### src/rtl/multi_cycle_control_if.sv
// Control bundle between the multi-cycle controller and its datapath.
// The master side is the controller; the slave side is the datapath.
interface multi_cycle_control_if #(
  parameter int STATE_W = 4
);
  logic [5:0]         opcode;
  logic               zero;
  logic               pc_en;
  logic               iord;
  logic               mem_read;
  logic               mem_write;
  logic               ir_write;
  logic               reg_dst;
  logic               mem_to_reg;
  logic               reg_write;
  logic               alu_src_a;
  logic [1:0]         alu_src_b;
  logic [1:0]         pc_source;
  logic [1:0]         alu_op;
  logic               illegal_op;
  logic [STATE_W-1:0] state;

  modport master (
    input  opcode, zero,
    output pc_en, iord, mem_read, mem_write, ir_write, reg_dst, mem_to_reg,
           reg_write, alu_src_a, alu_src_b, pc_source, alu_op, illegal_op, state
  );

  modport slave (
    output opcode, zero,
    input  pc_en, iord, mem_read, mem_write, ir_write, reg_dst, mem_to_reg,
           reg_write, alu_src_a, alu_src_b, pc_source, alu_op, illegal_op, state
  );
endinterface

### src/rtl/multi_cycle_control.sv
// Moore-style controller for a multi-cycle MIPS subset (lw, sw, R-type, beq, addi, j).
// Outputs decode from the state register; pc_en additionally follows zero in BEQEX.
module multi_cycle_control #(
  parameter int STATE_W = 4
) (
  input  logic                   clk,
  input  logic                   reset,
  multi_cycle_control_if.master  bus
);

  localparam logic [5:0] OP_LW    = 6'b100011;
  localparam logic [5:0] OP_SW    = 6'b101011;
  localparam logic [5:0] OP_RTYPE = 6'b000000;
  localparam logic [5:0] OP_BEQ   = 6'b000100;
  localparam logic [5:0] OP_ADDI  = 6'b001000;
  localparam logic [5:0] OP_J     = 6'b000010;

  typedef enum logic [STATE_W-1:0] {
    FETCH  = STATE_W'(4'd0),
    DECODE = STATE_W'(4'd1),
    MEMADR = STATE_W'(4'd2),
    MEMRD  = STATE_W'(4'd3),
    MEMWB  = STATE_W'(4'd4),
    MEMWR  = STATE_W'(4'd5),
    RTEX   = STATE_W'(4'd6),
    RTWB   = STATE_W'(4'd7),
    BEQEX  = STATE_W'(4'd8),
    ADDIEX = STATE_W'(4'd9),
    ADDIWB = STATE_W'(4'd10),
    JEX    = STATE_W'(4'd11)
  } state_t;

  state_t      state_r;
  state_t      next_state_s;
  logic        pc_en_s;
  logic        iord_s;
  logic        mem_read_s;
  logic        mem_write_s;
  logic        ir_write_s;
  logic        reg_dst_s;
  logic        mem_to_reg_s;
  logic        reg_write_s;
  logic        alu_src_a_s;
  logic [1:0]  alu_src_b_s;
  logic [1:0]  pc_source_s;
  logic [1:0]  alu_op_s;
  logic        illegal_op_s;

  // State register; reset overrides any in-flight instruction.
  always_ff @(posedge clk) begin
    if (reset) begin
      state_r <= FETCH;
    end else begin
      state_r <= next_state_s;
    end
  end

  // Next-state and per-state control decode.
  always_comb begin
    next_state_s = FETCH;
    pc_en_s      = 1'b0;
    iord_s       = 1'b0;
    mem_read_s   = 1'b0;
    mem_write_s  = 1'b0;
    ir_write_s   = 1'b0;
    reg_dst_s    = 1'b0;
    mem_to_reg_s = 1'b0;
    reg_write_s  = 1'b0;
    alu_src_a_s  = 1'b0;
    alu_src_b_s  = 2'b00;
    pc_source_s  = 2'b00;
    alu_op_s     = 2'b00;
    illegal_op_s = 1'b0;
    case (state_r)
      FETCH: begin
        mem_read_s   = 1'b1;
        ir_write_s   = 1'b1;
        alu_src_b_s  = 2'b01;
        pc_en_s      = 1'b1;
        next_state_s = DECODE;
      end
      DECODE: begin
        alu_src_b_s = 2'b11;
        case (bus.opcode)
          OP_LW, OP_SW: next_state_s = MEMADR;
          OP_RTYPE:     next_state_s = RTEX;
          OP_BEQ:       next_state_s = BEQEX;
          OP_ADDI:      next_state_s = ADDIEX;
          OP_J:         next_state_s = JEX;
          default: begin
            illegal_op_s = 1'b1;
            next_state_s = FETCH;
          end
        endcase
      end
      MEMADR: begin
        alu_src_a_s = 1'b1;
        alu_src_b_s = 2'b10;
        if (bus.opcode == OP_LW) begin
          next_state_s = MEMRD;
        end else begin
          next_state_s = MEMWR;
        end
      end
      MEMRD: begin
        iord_s       = 1'b1;
        mem_read_s   = 1'b1;
        next_state_s = MEMWB;
      end
      MEMWB: begin
        reg_write_s  = 1'b1;
        mem_to_reg_s = 1'b1;
        next_state_s = FETCH;
      end
      MEMWR: begin
        iord_s       = 1'b1;
        mem_write_s  = 1'b1;
        next_state_s = FETCH;
      end
      RTEX: begin
        alu_src_a_s  = 1'b1;
        alu_op_s     = 2'b10;
        next_state_s = RTWB;
      end
      RTWB: begin
        reg_write_s  = 1'b1;
        reg_dst_s    = 1'b1;
        next_state_s = FETCH;
      end
      BEQEX: begin
        alu_src_a_s  = 1'b1;
        alu_op_s     = 2'b01;
        pc_source_s  = 2'b01;
        pc_en_s      = bus.zero;
        next_state_s = FETCH;
      end
      ADDIEX: begin
        alu_src_a_s  = 1'b1;
        alu_src_b_s  = 2'b10;
        next_state_s = ADDIWB;
      end
      ADDIWB: begin
        reg_write_s  = 1'b1;
        next_state_s = FETCH;
      end
      JEX: begin
        pc_source_s  = 2'b10;
        pc_en_s      = 1'b1;
        next_state_s = FETCH;
      end
      default: begin
        // Unused encodings stay silent and recover to FETCH.
        next_state_s = FETCH;
      end
    endcase
  end

  // Write strobes and the illegal flag are held low while reset is high.
  assign bus.pc_en      = pc_en_s & ~reset;
  assign bus.mem_read   = mem_read_s & ~reset;
  assign bus.mem_write  = mem_write_s & ~reset;
  assign bus.ir_write   = ir_write_s & ~reset;
  assign bus.reg_write  = reg_write_s & ~reset;
  assign bus.illegal_op = illegal_op_s & ~reset;
  assign bus.iord       = iord_s;
  assign bus.reg_dst    = reg_dst_s;
  assign bus.mem_to_reg = mem_to_reg_s;
  assign bus.alu_src_a  = alu_src_a_s;
  assign bus.alu_src_b  = alu_src_b_s;
  assign bus.pc_source  = pc_source_s;
  assign bus.alu_op     = alu_op_s;
  assign bus.state      = state_r;

endmodule

### src/flat_wrapper.sv
// flat-port wrapper written by rule: the top's interface ports become plain ports
module multi_cycle_control_flat 
#(
  parameter int STATE_W = 4
)
  (clk, reset, bus_opcode, bus_zero, bus_pc_en, bus_iord, bus_mem_read, bus_mem_write, bus_ir_write, bus_reg_dst, bus_mem_to_reg, bus_reg_write, bus_alu_src_a, bus_alu_src_b, bus_pc_source, bus_alu_op, bus_illegal_op, bus_state);
  multi_cycle_control_if #(.STATE_W(STATE_W)) bus_i ();
  input  logic clk;
  input  logic reset;
  input wire logic [$bits(bus_i.opcode)-1:0] bus_opcode;
  input wire logic [$bits(bus_i.zero)-1:0] bus_zero;
  output wire logic [$bits(bus_i.pc_en)-1:0] bus_pc_en;
  output wire logic [$bits(bus_i.iord)-1:0] bus_iord;
  output wire logic [$bits(bus_i.mem_read)-1:0] bus_mem_read;
  output wire logic [$bits(bus_i.mem_write)-1:0] bus_mem_write;
  output wire logic [$bits(bus_i.ir_write)-1:0] bus_ir_write;
  output wire logic [$bits(bus_i.reg_dst)-1:0] bus_reg_dst;
  output wire logic [$bits(bus_i.mem_to_reg)-1:0] bus_mem_to_reg;
  output wire logic [$bits(bus_i.reg_write)-1:0] bus_reg_write;
  output wire logic [$bits(bus_i.alu_src_a)-1:0] bus_alu_src_a;
  output wire logic [$bits(bus_i.alu_src_b)-1:0] bus_alu_src_b;
  output wire logic [$bits(bus_i.pc_source)-1:0] bus_pc_source;
  output wire logic [$bits(bus_i.alu_op)-1:0] bus_alu_op;
  output wire logic [$bits(bus_i.illegal_op)-1:0] bus_illegal_op;
  output wire logic [$bits(bus_i.state)-1:0] bus_state;
  assign bus_i.opcode = bus_opcode;
  assign bus_i.zero = bus_zero;
  assign bus_pc_en = bus_i.pc_en;
  assign bus_iord = bus_i.iord;
  assign bus_mem_read = bus_i.mem_read;
  assign bus_mem_write = bus_i.mem_write;
  assign bus_ir_write = bus_i.ir_write;
  assign bus_reg_dst = bus_i.reg_dst;
  assign bus_mem_to_reg = bus_i.mem_to_reg;
  assign bus_reg_write = bus_i.reg_write;
  assign bus_alu_src_a = bus_i.alu_src_a;
  assign bus_alu_src_b = bus_i.alu_src_b;
  assign bus_pc_source = bus_i.pc_source;
  assign bus_alu_op = bus_i.alu_op;
  assign bus_illegal_op = bus_i.illegal_op;
  assign bus_state = bus_i.state;
  multi_cycle_control #(.STATE_W(STATE_W)) u_core (.clk(clk), .reset(reset), .bus(bus_i));
endmodule
### config.mk
export PLATFORM = ihp-sg13g2
export DESIGN_NAME = multi_cycle_control_flat
export DESIGN_NICKNAME = d
export VERILOG_FILES = /design/src/rtl/multi_cycle_control_if.sv /design/src/rtl/multi_cycle_control.sv /design/src/flat_wrapper.sv
export SDC_FILE = /design/constraint.sdc
export NUM_CORES = 1
export LEC_CHECK = 0
export BUFFER_PORTS_ARGS = -buffer_cell sg13g2_buf_2
export CAP_MARGIN = 5
export CORE_AREA = 18 18 81 84
export CTS_CLUSTER_SIZE = 6
export DETAILED_ROUTE_END_ITERATION = 8
export DIE_AREA = 0 0 99 102
export MAX_ROUTING_LAYER = Metal4
export PLACE_DENSITY = 0.46
export SKIP_LAST_GASP = 1
export SLEW_MARGIN = 20
export SYNTH_ARGS = -nofsm -noshare
export SYNTH_HDL_FRONTEND = slang
export SYNTH_SLANG_ARGS = --single-unit
### constraint.sdc
create_clock -name clk -period 1 [get_ports clk]
set_input_delay 0.2 -clock clk [delete_from_list [all_inputs] [get_ports clk]]
set_output_delay 0.2 -clock clk [all_outputs]
set_load 0.05 [all_outputs]
Word-level counts from Yosys, hierarchy flattened
Index checks and enable logic that the tools add are counted.

Logic and storage cells: 51. Flip-flop bits (word level): 4. Input port bits: 9. Output and inout port bits: 20.

Eq/ne operators: 16. Reduce and logical (&&, ||, !) cells: 10. Bitwise gates (word level): 7. Muxes and demuxes: 17.

Operators by type and width (number): $pmux W4 S6 (1); $pmux W4 S5 (1); $eq A4 B3 Y1 const B (4); $eq A4 B4 Y1 const B (4); $eq A6 B6 Y1 const B (2); $mux W1 (10); $reduce_or A2 Y1 (5); $eq A4 B2 Y1 const B (2); $pmux W2 S2 (2); $and A1 B1 Y1 (6); $eq A6 B2 Y1 const B (1); $eq A6 B3 Y1 const B (1); $eq A6 B4 Y1 const B (1); $logic_not A6 Y1 (1); $pmux W2 S3 (1); $reduce_or A6 Y1 (1); $eq A4 B1 Y1 const B (1); $logic_not A4 Y1 (1); $reduce_or A4 Y1 (1); $mux W3 (1); $reduce_or A3 Y1 (1); $pmux W1 S2 (1); $not A1 Y1 (1).

Logic depth before layout (Yosys ltp)
Gate-level depths: netlist (run 1).

Depth in word-level cells: 5. Depth in mapped cells: 4. Mapped depth without buffers: 4.

Worst setup path before layout (run 1)
Ideal clock, no wire load.

Path kind: register -> output. From: register u_core.state_r[3] (netlist: u_core.bus.state[3]). To: output bus_pc_source[0]. Path buffers: 2. Arrival: 1.614 ns. Setup slack: -0.814 ns. Data required time: 0.800 ns. Stages on the path, launching flop included: 5. Cell sequence: dfrbpq_1 -> buf_2 -> inv_1 -> nor4_1 -> buf_1.

Longest elaborated chain between the ends: 2. Elaborated cells between the ends (all ways): 3. Those cells by class: eq/ne (2); mux (1).

Ends and longest elaborated chain: start: declaration (line multi_cycle_control.sv:33) `state_t state_r;`; start signal: assignment (line multi_cycle_control.sv:54) `state_r <= next_state_s;`; $eq A4 B4 Y1 (line multi_cycle_control.sv:74) `case (state_r)`; $pmux W2 S2 * (line multi_cycle_control.sv:74); end: declaration (line flat_wrapper.sv:22) `output wire logic [$bits(bus_i.pc_source)-1:0] bus_pc_source;`.

Every way passes the cells marked *; elsewhere a longest branch is shown, timed or not.

Worst setup path after layout (run 1)
From: register u_core.state_r[1] (netlist: u_core.bus.state[1]). To: output bus_illegal_op.

Longest elaborated chain between the ends: 3.

Ends and longest elaborated chain: $eq A4 B1 Y1 (line multi_cycle_control.sv:74); $mux W1 (line multi_cycle_control.sv:74); $and A1 B1 Y1 (line multi_cycle_control.sv:164) `assign bus.illegal_op = illegal_op_s & ~reset;`; end: declaration (line flat_wrapper.sv:24) `output wire logic [$bits(bus_i.illegal_op)-1:0] bus_illegal_op;`.

Every way passes these cells.

==> results of run 1 <==
-- cells by family after synthesis --
logic type,Yosys count,synth area share
other cells,1,0.00789
compound gates,15,0.166
xor+xnor,3,0.0473
simple gates,46,0.503
flops,4,0.213
buf+inv,8,0.0631
-- cell usage after synthesis, drive strengths merged --
library cell | instances | share of area
a21o | 1 | 0.014
a21oi | 7 | 0.075
a221oi | 1 | 0.016
a22oi | 1 | 0.012
and2 | 2 | 0.020
buf | 5 | 0.045
dfrbpq | 4 | 0.21
inv | 3 | 0.018
nand2 | 3 | 0.024
nand2b | 5 | 0.055
nand3 | 2 | 0.020
nand3b | 1 | 0.014
nand4 | 1 | 0.012
nor2 | 6 | 0.051
nor2b | 5 | 0.049
nor3 | 11 | 0.12
nor4 | 5 | 0.071
o21ai | 5 | 0.049
or2 | 3 | 0.034
or3 | 1 | 0.014
or4 | 1 | 0.016
tiehi | 1 | 0.0079
xnor2 | 1 | 0.016
xor2 | 2 | 0.032
-- per-stage QoR --
stage	instances	TNS, ps
floorplan	80	-1110
global placement	127	0
detailed placement	127	-5.93
CTS	143	-874
global route	149	-2000
finish	149	-954
-- per-layer routing --
layer   up-vias  part of all wire  track usage
Metal1      417                 -            -
Metal2      367              0.57        0.115
Metal3        8              0.42       0.0684
Metal4        0             0.011            0
Metal5        -                 0            -
-- repair_timing --
action                     in CTS  in global routing
hold endpoints to repair        0                  0
pin swaps                      11                 15
resized for setup              41                 10
setup endpoints to repair      16                 19
gates cloned                    0                  0
setup buffers                  14                  7
-- power by group through the flow --
stage | combinational [mW] | clock, mW | sequential, mW
2_1_floorplan | 0.120 | 0 | 0.243
3_3_place_gp | 0.196 | 0 | 0.235
3_5_place_dp | 0.197 | 0 | 0.235
4_1_cts | 0.252 | 0.0994 | 0.231
5_1_grt | 0.281 | 0.110 | 0.232
6_report | 0.262 | 0.0968 | 0.231
-- final timing paths --
kind                          to  cells past startpoint  slack [ps]                 from
max               bus_illegal_op                      5        -130  u_core.bus.state[1]
max reg2reg  u_core.bus.state[0]                      7         -50  u_core.bus.state[1]
min reg2reg  u_core.bus.state[3]                      4         470  u_core.bus.state[3]
min          u_core.bus.state[3]                      3         310        bus_opcode[4]
-- critical path, cell delays in order, from the launching register on --
cell and delay [ps]:
dfrbpq_2 220, buf_1 100, nor4_2 170, o21ai_1 90, nor3_2 110, buf_8 120
-- cell type report --
| type | count | share of cell area |
|---|---|---|
| clock buffer | 3 | 0.0138 |
| inverter | 3 | 0.0156 |
| multi-input combinational | 64 | 0.404 |
| sequential | 4 | 0.103 |
| tie | 4 | 0.0147 |
| timing repair buffer | 71 | 0.450 |
==> key figures, run 1 <==
Outcome
  – Status: finished, violations left
  – Violated checks: negative setup slack

Placement
  – Place WS: -4.94 ps
  – Placer congestion estimate: 0.626
  – Area after DPL: 0.00146 sq mm
  – DPL Wire Length: 2.44 mm
  – I/O Buffers: 28

Global route
  – First-pass GRT wire length: 5.11 mm
  – Gr usage total: 0.0616
  – Largest net degree at the start of global routing: 8
  – Initial antenna violation count: 0
  – Vias in the first global route: 808
  – Grt ovf: 0

CTS
  – Max clock buf depth: 2
  – H-tree lvl count: 1
  – TritonCTS Buffers: 3
  – Clock sinks: 4
  – Clock latency on the worst-skew pair: 140 ps
  – Root Driver: buf_2
  – Clock Pin Slew Worst Setup and Hold Paths: 30 ps
  – CTS tree: done
  – Cts hold-fix bufs: 0

Timing
  – Worst-margin pin slew: 222 ps
  – Skew final: 2.49 ps
  – RSZ-0062 raised after global routing: yes
  – Max-slew headroom: 0.912
  – Tcrit/Tclk final: 1.13
  – Fin crit period: 1130 ps
  – Max-slew violations: 0
  – Final Hold Fails: 0
  – Max-fanout violation count: 0
  – # setup viols final: 17
  – Worst Hold Slack: 308 ps
  – Setup ws final: -130 ps
  – FMAX: 0.885 GHz

Finish
  – Share of layout cells above drive strength 1: 0.557
  – Area of the multi-input gates: 798 sq um
  – Most frequent cells in the layout: buf_1 (28), buf_2 (25), buf_8 (20)
  – Max reg flops: 4
  – Design Area, Final: 0.00198 sq mm
  – Final net count: 160
  – # fillers: 256
  – Commonest non-fill, non-tap cell in the layout: buf_1
  – Storage cell area: 203 sq um
  – Antenna cells: 0
  – Area delta synth->final: 115%
  – Fin util: 0.493

Floorplanning
  – I/O pin total: 29
  – Core area: 0.00401 sq mm
  – # rows: 17
  – Starting Density: 0.229
  – Tap cells: 0
  – Die Wd: 99 um
  – Die area: 0.0101 sq mm
  – Die Y: 102 um

Power
  – Max IR drop VDD: 4.03 mV
  – Lkg Pwr: 145 nW
  – Power, Total: 0.591 mW
  – Sw Ratio: 0.310
  – Sw Pwr: 0.183 mW
  – Reg power frac: 0.392
  – Internal Power: 0.408 mW
  – Clk network pwr share: 0.164
  – Power per Cell Area: 299 mW/mm^2
  – Combinational share of power: 0.444

Drt
  – Metal2 WL: 1.84 mm
  – Via/cell ratio: 5.32
  – Iteration-0 DRC count of the detailed router: 40
  – Via count: 792
  – DRT Pass-1 Iters: 4
  – DR WL/cell: 21.9 um
  – Routed wl Metal4: 37 um
  – Antenna Nets Post-Route: 0
  – DR WL Metal3: 1.38 mm
  – # DRC: 0
  – WL final: 3.26 mm

Flow run
  – MaxCap Viol Count: 0

Setup path
  – Setup crit start kind: flop
  – Critical Path AT: 930 ps
  – Worst-path fanout max: 7
  – Req. time, crit path: 800 ps
  – Endpoint type of the worst setup path: output pin
  – Critical path class: reg2out

Yosys
  – Netlist cell types: 31
  – Post-Syn Area: 920 sq um
  – Syn_area_per_cell: 11.9 sq um
  – #FFs+latches synth: 4
  – Post-synthesis instance total: 77
  – Yosys warnings: 1
  – Post-synthesis sequential area ratio: 0.213

Worst hold path
  – Hold Crit Class: in2reg
No activity file was read; power rests on OpenSTA's default activity.
==> inputs of run 2 (changes only) <==
--- a/config.mk
+++ b/config.mk
@@ -7,12 +7,14 @@
 export LEC_CHECK = 0
 export BUFFER_PORTS_ARGS = -buffer_cell sg13g2_buf_2
 export CAP_MARGIN = 5
+export CELL_PAD_IN_SITES_DETAIL_PLACEMENT = 1
+export CELL_PAD_IN_SITES_GLOBAL_PLACEMENT = 1
 export CORE_AREA = 18 18 81 84
 export CTS_CLUSTER_SIZE = 6
 export DETAILED_ROUTE_END_ITERATION = 8
 export DIE_AREA = 0 0 99 102
 export MAX_ROUTING_LAYER = Metal4
-export PLACE_DENSITY = 0.46
+export PLACE_DENSITY = 0.6
 export SKIP_LAST_GASP = 1
 export SLEW_MARGIN = 20
 export SYNTH_ARGS = -nofsm -noshare
==> constraint.sdc (replaced) <==
create_clock -name clk -period 1.3 [get_ports clk]
set_input_delay 0.26 -clock clk [delete_from_list [all_inputs] [get_ports clk]]
set_output_delay 0.26 -clock clk [all_outputs]
set_load 0.05 [all_outputs]
==> run 2 against run 1 <==
Effect of this change:
- the run now ends clean
- flip-flop and latch count unchanged
- routed wire length decreased by 13%
- die area is the same
- critical path type unchanged
- cell count down 21%
- setup slack better by 200 ps
- non-clock buffer count is 33 lower
- combinational power shrank 47%
==> key figures, run 2 (same netlist as run 1, synthesis figures left out) <==
Global route
  – First-pass GRT wire length: 4.54 mm (-11%)
  – Grt ovf: 0 (unchanged)
  – Vias in the first global route: 742 (-8.2%)
  – Initial antenna violation count: 0 (unchanged)
  – Largest net degree at the start of global routing: 9 (+1)
  – Gr usage total: 0.0556 (-0.00605)

Setup path
  – Worst path slowest cell: dfrbpq_2
  – Buf+Inv Stages, Crit Path: 1 (-1)
  – Critical-path cell list: nand2b_1 > nor4_1 > o21ai_1 > nor3_2 > buf_4
  – Top cell family by delay on the critical path: simple AND/OR/NAND/NOR gates
  – Max stage delay on crit path: 220 ps (about the same)
  – Worst-path fanout max: 8 (+1)
  – Critical path class: reg2out
  – Endpoint type of the worst setup path: output pin
  – Req. time, crit path: 1040 ps (+240 ps)
  – Critical Path AT: 970 ps (+40 ps)
  – Setup crit start kind: flop

Finish
  – Design Area, Final: 0.00133 sq mm (-33%)
  – Max reg flops: 4 (unchanged)
  – Final net count: 127 (-21%)
  – Antenna cells: 0 (unchanged)
  – Share of layout cells above drive strength 1: 0.436 (-0.121)
  – Area delta synth->final: 44.8%
  – Fin util: 0.332 (-0.161)
  – # fillers: 321 (+25%)
  – Commonest non-fill, non-tap cell in the layout: buf_2
  – Most frequent cells in the layout: buf_2 (33), buf_1 (8), a21oi_1 (6), nor3_2 (6)
  – Post-route insts no fill: 117 (-21%)

Timing
  – # setup viols final: 0 (-17)
  – Skew final: 4.63 ps (+2.14 ps)
  – RSZ-0062 raised after global routing: yes
  – FMAX: 0.812 GHz
  – Fin crit period: 1230 ps
  – Tcrit/Tclk final: 0.947
  – Worst Hold Slack: 371 ps (+63.3 ps)
  – Setup ws final: 68.6 ps (+199 ps)
  – Max-slew headroom: 0.922 (+0.0109)
  – Total Neg Setup Slack: 0 ps (+954 ps)
  – Worst-margin pin slew: 194 ps (-27.3 ps)
  – Final Hold Fails: 0 (unchanged)
  – Max-slew violations: 0 (unchanged)
  – Max-fanout violation count: 0 (unchanged)

Placement
  – Placer congestion estimate: 0.599 (-4.3%)
  – DPL Wire Length: 2.33 mm (-4.3%)
  – Placed cells: 113 (-11%)
  – I/O Buffers: 28 (unchanged)
  – Place WS: 117 ps (+122 ps)
  – Area after DPL: 0.00128 sq mm (-12%)

Floorplanning
  – I/O pin total: 29 (unchanged)
  – Die area: 0.0101 sq mm (unchanged)
  – Tap cells: 0 (unchanged)
  – Starting Density: 0.229 (unchanged)
  – Die Wd: 99 um (unchanged)
  – # rows: 17 (unchanged)
  – Die Y: 102 um (unchanged)
  – Core area: 0.00401 sq mm (unchanged)

Drt
  – Via count: 663 (-16%)
  – Iteration-0 DRC count of the detailed router: 55 (+38%)
  – DRT Pass-1 Iters: 4 (unchanged)
  – Antenna Nets Post-Route: 0 (unchanged)
  – Metal2 WL: 1.57 mm (-15%)
  – DR WL/cell: 24.3 um (+11%)
  – Via/cell ratio: 5.67 (+6.6%)
  – Routed wl Metal4: 8 um (-78%)
  – WL final: 2.84 mm (-13%)
  – # DRC: 0 (unchanged)
  – DR WL Metal3: 1.26 mm (-8.1%)

CTS
  – Clock Pin Slew Worst Setup and Hold Paths: 30 ps (about the same)
  – Clock latency on the worst-skew pair: 140 ps (about the same)
  – Max clock buf depth: 2 (unchanged)
  – CTS tree: done
  – TritonCTS Buffers: 3 (unchanged)
  – H-tree lvl count: 1 (unchanged)
  – Clock sinks: 4 (unchanged)
  – Setup Fix Bufs, Post-CTS: 0 (-14)
  – Root Driver: buf_2

Power
  – Max IR drop VDD: 0.950 mV (-76%)
  – Lkg Pwr: 161 nW (+11%)
  – Power, Total: 0.406 mW (-31%)
  – Power per Cell Area: 305 mW/mm^2 (+2.0%)

Flow run
  – MaxCap Viol Count: 0 (unchanged)

Outcome
  – Status: finished clean

Worst hold path
  – Hold Crit Class: in2reg
[run 2: cell types whose count changed in the layout (fill, tap and decap cells not counted), sizes merged]
cell and delta:
buf -32
[run 2: worst paths after layout]
| path | slack, ps | startpoint | depth (start not counted) | to |
|---|---|---|---|---|
| max | 70 | u_core.bus.state[3] | 5 | bus_illegal_op |
| min | 370 | bus_opcode[4] | 3 | u_core.bus.state[3] |
| max reg2reg | 400 | u_core.bus.state[3] | 5 | u_core.bus.state[2] |
| min reg2reg | 450 | u_core.bus.state[3] | 2 | u_core.bus.state[3] |
[run 2: worst register-to-register path, stage by stage, from the launching register on]
cell and delay [ps]:
dfrbpq_2 220, nand2b_1 110, buf_1 130, nor3_1 140, a22oi_1 120, a21oi_2 80
[run 2: final cells by class]
type | count | area, sq um | share of cell area
multi-input combinational | 64 | 715 | 0.537
timing repair buffer | 38 | 337 | 0.253
sequential | 4 | 200 | 0.150
clock buffer | 4 | 34.5 | 0.0259
tie | 4 | 29.0 | 0.0218
inverter | 3 | 16.3 | 0.0123
[run 2: timing repair]
item                                   in CTS  in global routing
gates resized for setup                     0                  5
endpoints found under the hold margin       0                  0
hold buffers                                0                  0
setup endpoints to repair                   0                  7
[run 2: report_power, final]
part	switching (mW)	internal, mW
logic	0.0919	0.0476
clock network	0.0355	0.0537
registers	0.00455	0.172
[run 2: metal layers]
metal | global-route usage | share of wire
Metal4 | 0 | 0.0028
Metal5 | - | 0
Metal3 | 0.0639 | 0.44
Metal2 | 0.101 | 0.55
==> inputs of run 3 (changes only) <==
--- a/config.mk
+++ b/config.mk
@@ -5,7 +5,6 @@
 export SDC_FILE = /design/constraint.sdc
 export NUM_CORES = 1
 export LEC_CHECK = 0
-export BUFFER_PORTS_ARGS = -buffer_cell sg13g2_buf_2
 export CAP_MARGIN = 5
 export CELL_PAD_IN_SITES_DETAIL_PLACEMENT = 1
 export CELL_PAD_IN_SITES_GLOBAL_PLACEMENT = 1
@@ -13,8 +12,8 @@
 export CTS_CLUSTER_SIZE = 6
 export DETAILED_ROUTE_END_ITERATION = 8
 export DIE_AREA = 0 0 99 102
-export MAX_ROUTING_LAYER = Metal4
-export PLACE_DENSITY = 0.6
+export DONT_BUFFER_PORTS = 1
+export PLACE_DENSITY = 0.5
 export SKIP_LAST_GASP = 1
 export SLEW_MARGIN = 20
 export SYNTH_ARGS = -nofsm -noshare
==> constraint.sdc (replaced) <==
create_clock -name clk -period 1 [get_ports clk]
set_input_delay 0.2 -clock clk [delete_from_list [all_inputs] [get_ports clk]]
set_output_delay 0.2 -clock clk [all_outputs]
set_load 0.05 [all_outputs]
==> run 3 against run 2 <==
Effect of this change:
- the flow now finishes with violations (negative setup slack)
- combinational power rose by 65%
- routed wire length rose by 13%
- sequential share of layout area fell by 3.6 points
- cell count rose by 8.5%
- non-clock buffer count rose by 11
- via count rose by 3.8%
- hold slack got worse by 120 ps
- first-iteration DRC count fell by 44%
- total power rose by 37%
- design area rose by 34%
- sequential power rose by 31%
- clock skew fell by 4.1 ps
- largest power group unchanged
==> key figures, run 3 (same netlist as run 1, synthesis figures left out) <==
Setup path
  – R2R setup slack: 0 ps (-400 ps)
  – Req. time, crit path: 800 ps (-240 ps)
  – Critical Path AT: 960 ps (about the same)
  – Endpoint type of the worst setup path: output pin
  – Critical path class: reg2out
  – Setup crit start kind: flop
  – Reg-to-reg critical path startpoint: u_core.bus.state[3]
  – FF-to-FF End: u_core.bus.state[0]
  – R2R cell count: 8 (+3)
  – Worst-path fanout max: 4 (-4)

Timing
  – Fin crit period: 1160 ps
  – Worst-margin pin slew: 223 ps (+28.4 ps)
  – Max-fanout violation count: 0 (unchanged)
  – FMAX: 0.865 GHz
  – Setup ws final: -156 ps (-225 ps)
  – RSZ-0062 raised after global routing: yes
  – Tcrit/Tclk final: 1.16
  – Max-slew headroom: 0.911 (-0.0113)
  – Worst Hold Slack: 247 ps (-124 ps)
  – Skew final: 0.521 ps (-4.10 ps)
  – Final Hold Fails: 0 (unchanged)
  – # setup viols final: 12 (+12)
  – Max-slew violations: 0 (unchanged)

Finish
  – Most frequent cells in the layout: buf_1 (22), buf_8 (20), nor3_2 (9)
  – Commonest non-fill, non-tap cell in the layout: buf_1
  – Final net count: 138 (+8.7%)
  – Share of layout cells above drive strength 1: 0.496 (+0.0602)
  – Max reg flops: 4 (unchanged)
  – Fin util: 0.444 (+0.112)
  – Area delta synth->final: 93.7%
  – Antenna cells: 0 (unchanged)
  – # fillers: 297 (-7.5%)
  – Post-route insts no fill: 127 (+8.5%)

Worst hold path
  – Hold path depth: 3 (unchanged)
  – Hold endpoint: u_core.bus.state[3]
  – Hold Path Origin: reset
  – Hold Crit Class: in2reg

Floorplanning
  – Core area: 0.00401 sq mm (unchanged)
  – I/O pin total: 29 (unchanged)
  – Tap cells: 0 (unchanged)
  – Die Y: 102 um (unchanged)
  – Die Wd: 99 um (unchanged)
  – # rows: 17 (unchanged)
  – Die area: 0.0101 sq mm (unchanged)
  – Starting Density: 0.229 (unchanged)

Outcome
  – Violated checks: negative setup slack
  – Status: finished, violations left

Placement
  – DPL Wire Length: 2.49 mm (+6.7%)
  – Placer congestion estimate: 0.507 (-15%)
  – Place WS: 27.1 ps (-89.9 ps)
  – Placed cells: 106 (-6.2%)
  – I/O Buffers: 0 (-100%)

Global route
  – Initial antenna violation count: 0 (unchanged)
  – Gr usage total: 0.0439 (-0.0117)
  – Vias in the first global route: 732 (-1.3%)
  – First-pass GRT wire length: 4.88 mm (+7.4%)
  – Grt ovf: 0 (unchanged)
  – Largest net degree at the start of global routing: 8 (-1)

CTS
  – Root Driver: buf_2
  – H-tree lvl count: 1 (unchanged)
  – TritonCTS Buffers: 3 (unchanged)
  – Clock sinks: 4 (unchanged)
  – CTS tree: done
  – Cts hold-fix bufs: 0 (unchanged)
  – Clock latency on the worst-skew pair: 130 ps (about the same)
  – Clock Pin Slew Worst Setup and Hold Paths: 30 ps (about the same)
  – Max clock buf depth: 2 (unchanged)

Drt
  – DR WL/cell: 25.3 um (+4.1%)
  – Antenna Nets Post-Route: 0 (unchanged)
  – # DRC: 0 (unchanged)
  – Via/cell ratio: 5.42 (-4.4%)
  – Via count: 688 (+3.8%)
  – WL final: 3.21 mm (+13%)
  – Iteration-0 DRC count of the detailed router: 31 (-44%)
  – DRT Pass-1 Iters: 2 (-2)

Power
  – Lkg Pwr: 143 nW (-11%)
  – Power per Cell Area: 311 mW/mm^2 (+2.0%)
  – Max IR drop VDD: 2.54 mV (+170%)

Flow run
  – MaxCap Viol Count: 0 (unchanged)
run 3: cell count changes in the layout (fill, tap and decap cells not counted), sizes merged:
cell  previous run  this run
buf             42        52
run 3: report_power, final:
group          switching, mW  internal, mW
Sequential           0.00508         0.226
Clock                 0.0339        0.0583
Combinational          0.127         0.103
Total                  0.166         0.387
run 3: critical path, cell delays in order (launching register included):
cell      delay, ps
dfrbpq_2        180
buf_2            90
buf_8            90
or2_1           160
nor4_2          160
buf_8           140
run 3: repair_timing:
item                                    CTS  global route
setup buffers                            13             6
pin swaps                                 6             6
endpoints found under the setup margin   15            19
endpoints found under the hold margin     0             0
resized for setup                        11            10
run 3: how the worst max path moves through the flow:
stage	endpoint	start	depth (start not counted)	slack, ps
after global routing	bus_ir_write	u_core.bus.state[3]	5	-220
after floorplan	bus_pc_source[0]	u_core.bus.state[3]	4	-310
after detailed placement	bus_alu_src_b[1]	u_core.bus.state[0]	5	30
after CTS	bus_alu_src_b[1]	u_core.bus.state[1]	6	-80
after global placement	bus_reg_write	u_core.bus.state[0]	5	50
final	bus_ir_write	u_core.bus.state[3]	5	-160
run 3: area by class of cell:
class	count	area (sq um)	area share
multi-input combinational	64	786	0.441
sequential	4	203	0.114
inverter	3	30.8	0.0173
timing repair buffer	49	706	0.396
clock buffer	3	27.2	0.0153
tie	4	29.0	0.0163
run 3: layer usage:
metal	share of wire	routed length [um]	track usage
Metal5	0	0	0
Metal2	0.64	2050	0.128
Metal3	0.36	1140	0.0554
Metal4	0.0056	18	0
run 3: per-stage QoR:
step / cell area, sq um / TNS, ps / power [mW]
floorplan: 1110 / -1110 / 0.363
global placement: 1500 / 0 / 0.437
detailed placement: 1500 / 0 / 0.441
CTS: 1680 / -728 / 0.554
global route: 1780 / -1800 / 0.582
finish: 1780 / -819 / 0.554
